--- config.mk ---
export PLATFORM = ihp-sg13g2
export DESIGN_NAME = ar_srl_fifo_lvl
export DESIGN_NICKNAME = d
export VERILOG_FILES = /design/src/rtl/ar_srl_fifo_lvl.sv
export SDC_FILE = /design/constraint.sdc
export NUM_CORES = 2
export LEC_CHECK = 0
export ABC_CLOCK_PERIOD_IN_PS = 4600
export BUFFER_PORTS_ARGS = -buffer_cell sg13g2_buf_4
export CAP_MARGIN = 20
export CORE_MARGIN = 24
export CORE_UTILIZATION = 35
export CTS_CLUSTER_SIZE = 8
export DETAILED_ROUTE_END_ITERATION = 10
export PLACE_DENSITY = 0.57
export SETUP_SLACK_MARGIN = 0.4
export SYNTH_ARGS = -nofsm -noshare
export SYNTH_HDL_FRONTEND = slang
export SYNTH_SLANG_ARGS = --single-unit
--- constraint.sdc ---
create_clock -name CLK -period 4.6 [get_ports CLK]
set_clock_uncertainty 0.2 [all_clocks]
set_input_delay 1.15 -clock CLK [delete_from_list [all_inputs] [get_ports CLK]]
set_output_delay 1.15 -clock CLK [all_outputs]
set_load 0.02 [all_outputs]
--- src/rtl/ar_srl_fifo_lvl.sv ---
// SRL-based FIFO with registered output stage, occupancy count,
// programmable almost-full/almost-empty flags and sticky overflow/underflow.
module ar_srl_fifo_lvl #(
  parameter int unsigned width     = 128,
  parameter int unsigned l2depth   = 5,
  parameter int unsigned af_thresh = (2 ** l2depth) - 2,
  parameter int unsigned ae_thresh = 1
) (
  input  logic             CLK,
  input  logic             RST,
  input  logic             CLR,
  input  logic             ENQ,
  input  logic [width-1:0] D_IN,
  input  logic             DEQ,
  output logic             FULL_N,
  output logic             EMPTY_N,
  output logic [width-1:0] D_OUT,
  output logic [l2depth:0] COUNT,
  output logic             AFULL,
  output logic             AEMPTY,
  output logic             OVF,
  output logic             UNF
);

  localparam int unsigned depth = 2 ** l2depth;
  localparam int unsigned cw    = l2depth + 1;

  logic [width-1:0]   srl [depth];
  logic [cw-1:0]      head;
  logic [cw-1:0]      head_nxt;
  logic [cw-1:0]      count_nxt;
  logic [l2depth-1:0] rd_idx;
  logic               srl_empty;
  logic               enq_ok;
  logic               deq_ok;
  logic               move_out;

  // Acceptance, output-register advance and next occupancy
  always_comb begin
    enq_ok    = ENQ & FULL_N;
    deq_ok    = DEQ & EMPTY_N;
    move_out  = !srl_empty && (!EMPTY_N || deq_ok);
    rd_idx    = l2depth'(head - cw'(1));
    head_nxt  = head;
    count_nxt = COUNT;
    if (enq_ok && !move_out)      head_nxt = head + cw'(1);
    else if (!enq_ok && move_out) head_nxt = head - cw'(1);
    if (enq_ok && !deq_ok)        count_nxt = COUNT + cw'(1);
    else if (!enq_ok && deq_ok)   count_nxt = COUNT - cw'(1);
  end

  // Shift-register storage; contents are intentionally never reset
  always_ff @(posedge CLK) begin
    if (enq_ok && !CLR) begin
      for (int i = depth - 1; i > 0; i--) srl[i] <= srl[i-1];
      srl[0] <= D_IN;
    end
  end

  // Control state and registered flags
  always_ff @(posedge CLK or posedge RST) begin
    if (RST) begin
      head      <= '0;
      srl_empty <= 1'b1;
      COUNT     <= '0;
      FULL_N    <= 1'b1;
      EMPTY_N   <= 1'b0;
      AFULL     <= 1'b0;
      AEMPTY    <= 1'b1;
      D_OUT     <= '0;
      OVF       <= 1'b0;
      UNF       <= 1'b0;
    end else if (CLR) begin
      head      <= '0;
      srl_empty <= 1'b1;
      COUNT     <= '0;
      FULL_N    <= 1'b1;
      EMPTY_N   <= 1'b0;
      AFULL     <= 1'b0;
      AEMPTY    <= 1'b1;
      D_OUT     <= '0;
      OVF       <= 1'b0;
      UNF       <= 1'b0;
    end else begin
      head      <= head_nxt;
      // Goes empty at once, but clears one cycle after the first write lands
      srl_empty <= (head_nxt == '0) || (head == '0);
      COUNT     <= count_nxt;
      FULL_N    <= (count_nxt != cw'(depth));
      AFULL     <= (count_nxt >= cw'(af_thresh));
      AEMPTY    <= (count_nxt <= cw'(ae_thresh));
      if (move_out) begin
        D_OUT   <= srl[rd_idx];
        EMPTY_N <= 1'b1;
      end else if (deq_ok) begin
        EMPTY_N <= 1'b0;
      end
      OVF <= OVF | (ENQ & ~FULL_N);
      UNF <= UNF | (DEQ & ~EMPTY_N);
    end
  end

endmodule

Word-level counts from Yosys, hierarchy flattened
Memory sizes are Yosys's and may differ from the RTL's.
Index checks and enable logic that the tools add are counted.
{"block": "classes", "muxes": 19, "reduce_logical": 18, "eq_ne": 1, "n_addsub": 4, "n_lt_le_gt_ge": 2, "n_bitwise": 8}
{"operator": "128-bit 2-to-1 mux", "count": 2}
{"operator": "6-bit 2-to-1 mux", "count": 6}
{"operator": "6-bit by 1-bit adder with 6-bit output, second input constant", "count": 2}
{"operator": "6-bit zero test", "count": 2}
{"operator": "6-bit by 1-bit subtractor with 6-bit output, second input constant", "count": 2}
{"operator": "1-bit 2-to-1 mux", "count": 11}
{"operator": "6-bit by 5-bit greater-or-equal comparator with 1-bit output, second input constant", "count": 1}
{"operator": "6-bit by 1-bit less-or-equal comparator with 1-bit output, second input constant", "count": 1}
{"operator": "1-bit logical AND", "count": 6}
{"operator": "1-bit zero test", "count": 6}
{"operator": "6-bit != test, second input constant", "count": 1}
{"operator": "1-bit AND", "count": 4}
{"operator": "3-bit nonzero test", "count": 1}
{"operator": "1-bit logical OR", "count": 2}
{"operator": "1-bit NOT", "count": 2}
{"operator": "1-bit bitwise OR", "count": 2}
{"operator": "2-bit nonzero test", "count": 1}
{"block": "totals", "input_bits": 133, "wordCells": 63, "ram_bits": 4096, "n_memories": 1, "ff_bits": 147}
{"name": "srl", "depth": 32, "width": 128, "read_ports": 32, "rd_clocked_by_memory_dff": 0, "wr": 32, "line": "28", "rtl": "logic [width-1:0] srl [depth];"}

Logic depth before layout (Yosys ltp)
{"block": "logic_depth", "word_depth": 9, "ltp_mapped": 12, "mapped_depth_nobuf": 6}

Worst setup path after synthesis
Ideal clock, no wire load.
{"block": "synth_timing", "path_kind": "input -> register", "startpoint": "input ENQ", "endpoint": "memory srl[8][3]", "stages": 9, "arrival_ns": 1.977, "setup_slack_ns": 2.302, "path_cell_list": "nand2b_1 > buf_4 > nor2_1 > buf_4 > buf_8 > buf_8 > buf_8 > buf_8 > mux2_1"}
{"item": "from (decl)", "line": "12", "rtl": "input logic ENQ,"}
{"item": "to (decl)", "line": "28"}

Worst setup path after layout
{"block": "layout_timing", "startpoint": "register head[1]", "endpoint": "register D_OUT[15]"}
{"block": "layout_via", "elab_chain_cells": 4}
{"item": "from (decl)", "line": "29", "rtl": "logic [cw-1:0] head;"}
{"item": "from (signal assigned)", "line": "85", "rtl": "head <= head_nxt;"}
{"item": "6-bit by 1-bit subtractor with 6-bit output"}
{"item": "memory 32 x 128 bit"}
{"item": "128-bit 2-to-1 mux", "line": "92", "rtl": "if (move_out) begin"}
{"item": "128-bit 2-to-1 mux", "line": "73", "rtl": "end else if (CLR) begin"}
{"item": "to (signal assigned)", "line": "93", "rtl": "D_OUT <= srl[rd_idx];"}
{"item": "to (decl)", "line": "17", "rtl": "output logic [width-1:0] D_OUT,"}
Every way passes these cells. The select of a mux whose other input is x is not followed.
A chain may end at the register's enable or synchronous reset.

==> results by group <==
Run status
  • Failing checks: max-fanout violations
  • Status: finished with violations

Layout
  • Layout Cells excl Fill: 19300
  • Final Cell Area: ~420000 um2
  • P&R area growth vs syn: 16.3%
  • Share of cells above drive strength 1: about 6.7%
  • Core Util, Final: between 40% and 50%
  • Nets: around 19000

Global routing
  • Initial antenna violation count: 22
  • Pin count of the biggest net entering global routing: 17
  • First-pass GRT wire length: about 1100000 um
  • Overflow after GRT: 0
  • Vias in the first global route: 127000
  • GRT Util Overall: 8.75%

Logic synthesis
  • Post-synthesis sequential area ratio: around 57%
  • Netlist cell types: 39
  • Mapped Area: ~360000 um2
  • Synth area leaders: dfrbpq_1 57%, mux2_1 22%, mux4_1 6.7%
  • Synth warnings: 1
  • Yosys top cell area share: approximately 57%
  • Avg Inst Size Synth: 26.8 um2
  • Dominant cell type by area after synthesis: dfrbpq_1
  • #FFs+latches synth: about 4200
  • Synth Instances: roughly 14000

Floorplanning
  • Well-Tap Cells: 0
  • Initial Util: between 30% and 40%
  • Row cnt: between 200 and 300
  • Die width: ~1100 um
  • # IOs: 273
  • Core box area: approximately 1000000 um2
  • Die Span Y: around 1100 um
  • Die Area: 1140000 um2

Setup path
  • Arr. time, crit path: 4.23 ns
  • CP Launch Type: flip-flop
  • CP most frequent cell: buf_1
  • CP Capture Type: flip-flop
  • Worst-path fanout max: 8
  • CP Class: flip-flop to flip-flop
  • Critical Path RT: 4.85 ns
  • CP max stage delay: 0.46 ns
  • Slowest cell on the critical path: a22oi_1
  • Cell Chain, Critical Path: buf_2 > buf_1 > buf_1 > buf_1 > buf_1 > buf_1 > buf_1 > mux4_1 > mux4_1 > a22oi_1 > nand2_1

Pwr
  • Sequential power share: 50.7%
  • Pleak: between 40000 and 50000 nW
  • Clk pwr share: between 20% and 30%
  • Internal: slightly above 100 mW
  • Sw frac: between 20% and 30%
  • Gate power share: between 20 and 25%
  • Power, Total: 134 mW
  • P_sw: 33.0 mW
  • Maximum vdd ir drop: 11600 uV
  • P per Cell Area: around 320 nW/um2

STA
  • Slew Viols, Final: 0
  • Worst-Margin Slew: approximately 1.3 ns
  • Fin crit period: 3.98 ns
  • Final worst slack: roughly 0.62 ns
  • Total negative slack: 0 ns
  • RSZ-0062 raised after global routing: false
  • Final setup viols: 0
  • Final hold vios: 0
  • Worst slew margin: roughly half
  • FMAX: 251 MHz
  • Max-fanout violation count: 9
  • Part of the cycle the worst path needs: a little under 90%
  • Hold Slack: 0.0839 ns

Placed design
  • Post-Place Worst Slack: around 0.41 ns
  • Placed cell count: approximately 19000
  • Area post-placement: around 400000 um2
  • Port-buffer cells: 272
  • Placer congestion estimate: between 0.4 and 0.5
  • HPWL Detailed: 615000 um

Route
  • DRT iter0 DRCs: roughly 6300
  • WL final: about 800000 um
  • Via count: 118000
  • Pre-antenna DRT Iters: 5
  • DRC viols: 0
  • Vias per inst: 6.13
  • WL/cell: 41.3 um
  • Routed Antenna Nets: 0

Min path
  • Hold WC Path Type: flip-flop to flip-flop

CTS
  • H-tree Lvls: 7
  • CTS buffer count: 728
  • CTS Root Cell: buf_16
  • Clock Tree Buf Depth: 5
  • CTS Sinks: 4243
  • CTS tree: built
  • Worst-path clk slew: about 0.02 ns
  • Post-CTS setup buffer count: 0
  • Clock Latency Late Sink: around 0.6 ns

Run
  • Max-cap viol count: 0
[cell usage after synthesis (all sizes together)]
cell,number
a21o,114
or4,4
a221oi,290
nand3b,14
tiehi,1
inv,138
a22oi,339
xnor2,16
nor2,158
or3,10
and3,11
nand3,139
xor2,2
nor3,81
and2,158
a21oi,390
mux2,4349
nand2b,134
o21ai,612
nand4,22
nor4,19
buf,1135
dfrbpq,4243
mux4,639
nor2b,56
and4,11
or2,18
nand2,455
[metal layers]
layer   routed length (um)  up-vias  global-route usage, %
Metal3              399000     1619                   16.2
Metal2              379000    54900                   18.8
Metal1                   -    61700                      -
Metal4               17900       37                  0.223
Metal5                 640        -                 0.0181
[logic make-up after synthesis]
group           synth area share, %
compound gates                 5.07
xor+xnor                     0.0718
buf+inv                        6.30
flops                          57.1
mux                            28.4
other cells                 0.00200
simple gates                   3.02
[flip-flops by register name, indices dropped and copies added (netlist names)]
signal and count:
srl 4096, head 6, srl_empty 1, FULL_N 1, UNF 1, OVF 1
D_OUT 128, COUNT 6, AEMPTY 1, AFULL 1, EMPTY_N 1
[critical path, delay by kind of cell, from the launching register on]
family,cells,cell delay [ns]
muxes,2,0.67
AOI/OAI and AO/OA,1,0.46
buffers and inverters,7,2.06
and+or+nand+nor,1,0.11
DFF,1,0.31
[cell type report]
type / instances / area (um2)
antenna: 22 / 120
clock buffer: 747 / 33900
clock inverter: 2 / 16.3
fill: 60000 / 613000
inverter: 138 / 762
multi-input combinational: 8041 / 133000
sequential: 4243 / 208000
tie: 4096 / 29700
timing repair buffer: 2020 / 17800
[cell usage in the layout, fill, tap and decap left out, types with 4 or more instances in the layout]
cell and count:
a21o_1 114, a21oi_1 389, a221oi_1 290, a22oi_1 339, and2_1 158, and3_1 11
and4_1 11, antennanp 22, buf_1 1493, buf_16 752, buf_2 185, buf_4 313
buf_8 20, dfrbpq_1 4243, dlygate4sd3_1 4, inv_1 135, mux2_1 4349, mux4_1 639
nand2_1 450, nand2_2 5, nand2b_1 134, nand3_1 139, nand3b_1 14, nand4_1 22
nor2_1 150, nor2_2 8, nor2b_1 54, nor3_1 76, nor3_2 5, nor4_1 16
o21ai_1 612, or2_1 18, or3_1 10, or4_1 4, tiehi 4096, xnor2_1 16
[worst paths after layout]
path,startpoint,cells after the start,slack (ns),to
max,head[1]$_DFF_PP0_,11,0.62,D_OUT[15]$_DFFE_PP0P_
min,srl[22][28]$_DFFE_PP_,2,0.08,srl[23][28]$_DFFE_PP_
max reg2reg,head[1]$_DFF_PP0_,11,0.62,D_OUT[15]$_DFFE_PP0P_
min reg2reg,srl[22][28]$_DFFE_PP_,2,0.08,srl[23][28]$_DFFE_PP_
max in group asynchronous,RST,5,2.20,D_OUT[84]$_DFFE_PP0P_
min in group asynchronous,RST,2,1.13,AEMPTY$_DFF_PP1_
[repair_timing]
item / CTS / global route
hold endpoints to repair: 4 / 0
endpoints found under the setup margin: 0 / 1
resized for setup: 0 / 1
hold buffers: 4 / 0
[power groups by stage]
stage          Combinational (mW)  Sequential (mW)  Clock, mW
3_3_place_gp                 31.0             68.5          0
5_1_grt                      33.3             69.2       37.2
4_1_cts                      31.2             68.3       35.8
2_1_floorplan                23.1             66.4          0
3_5_place_dp                 31.0             68.7          0
6_report                     30.7             68.2       35.5
Power figures use the tool's default switching activity.
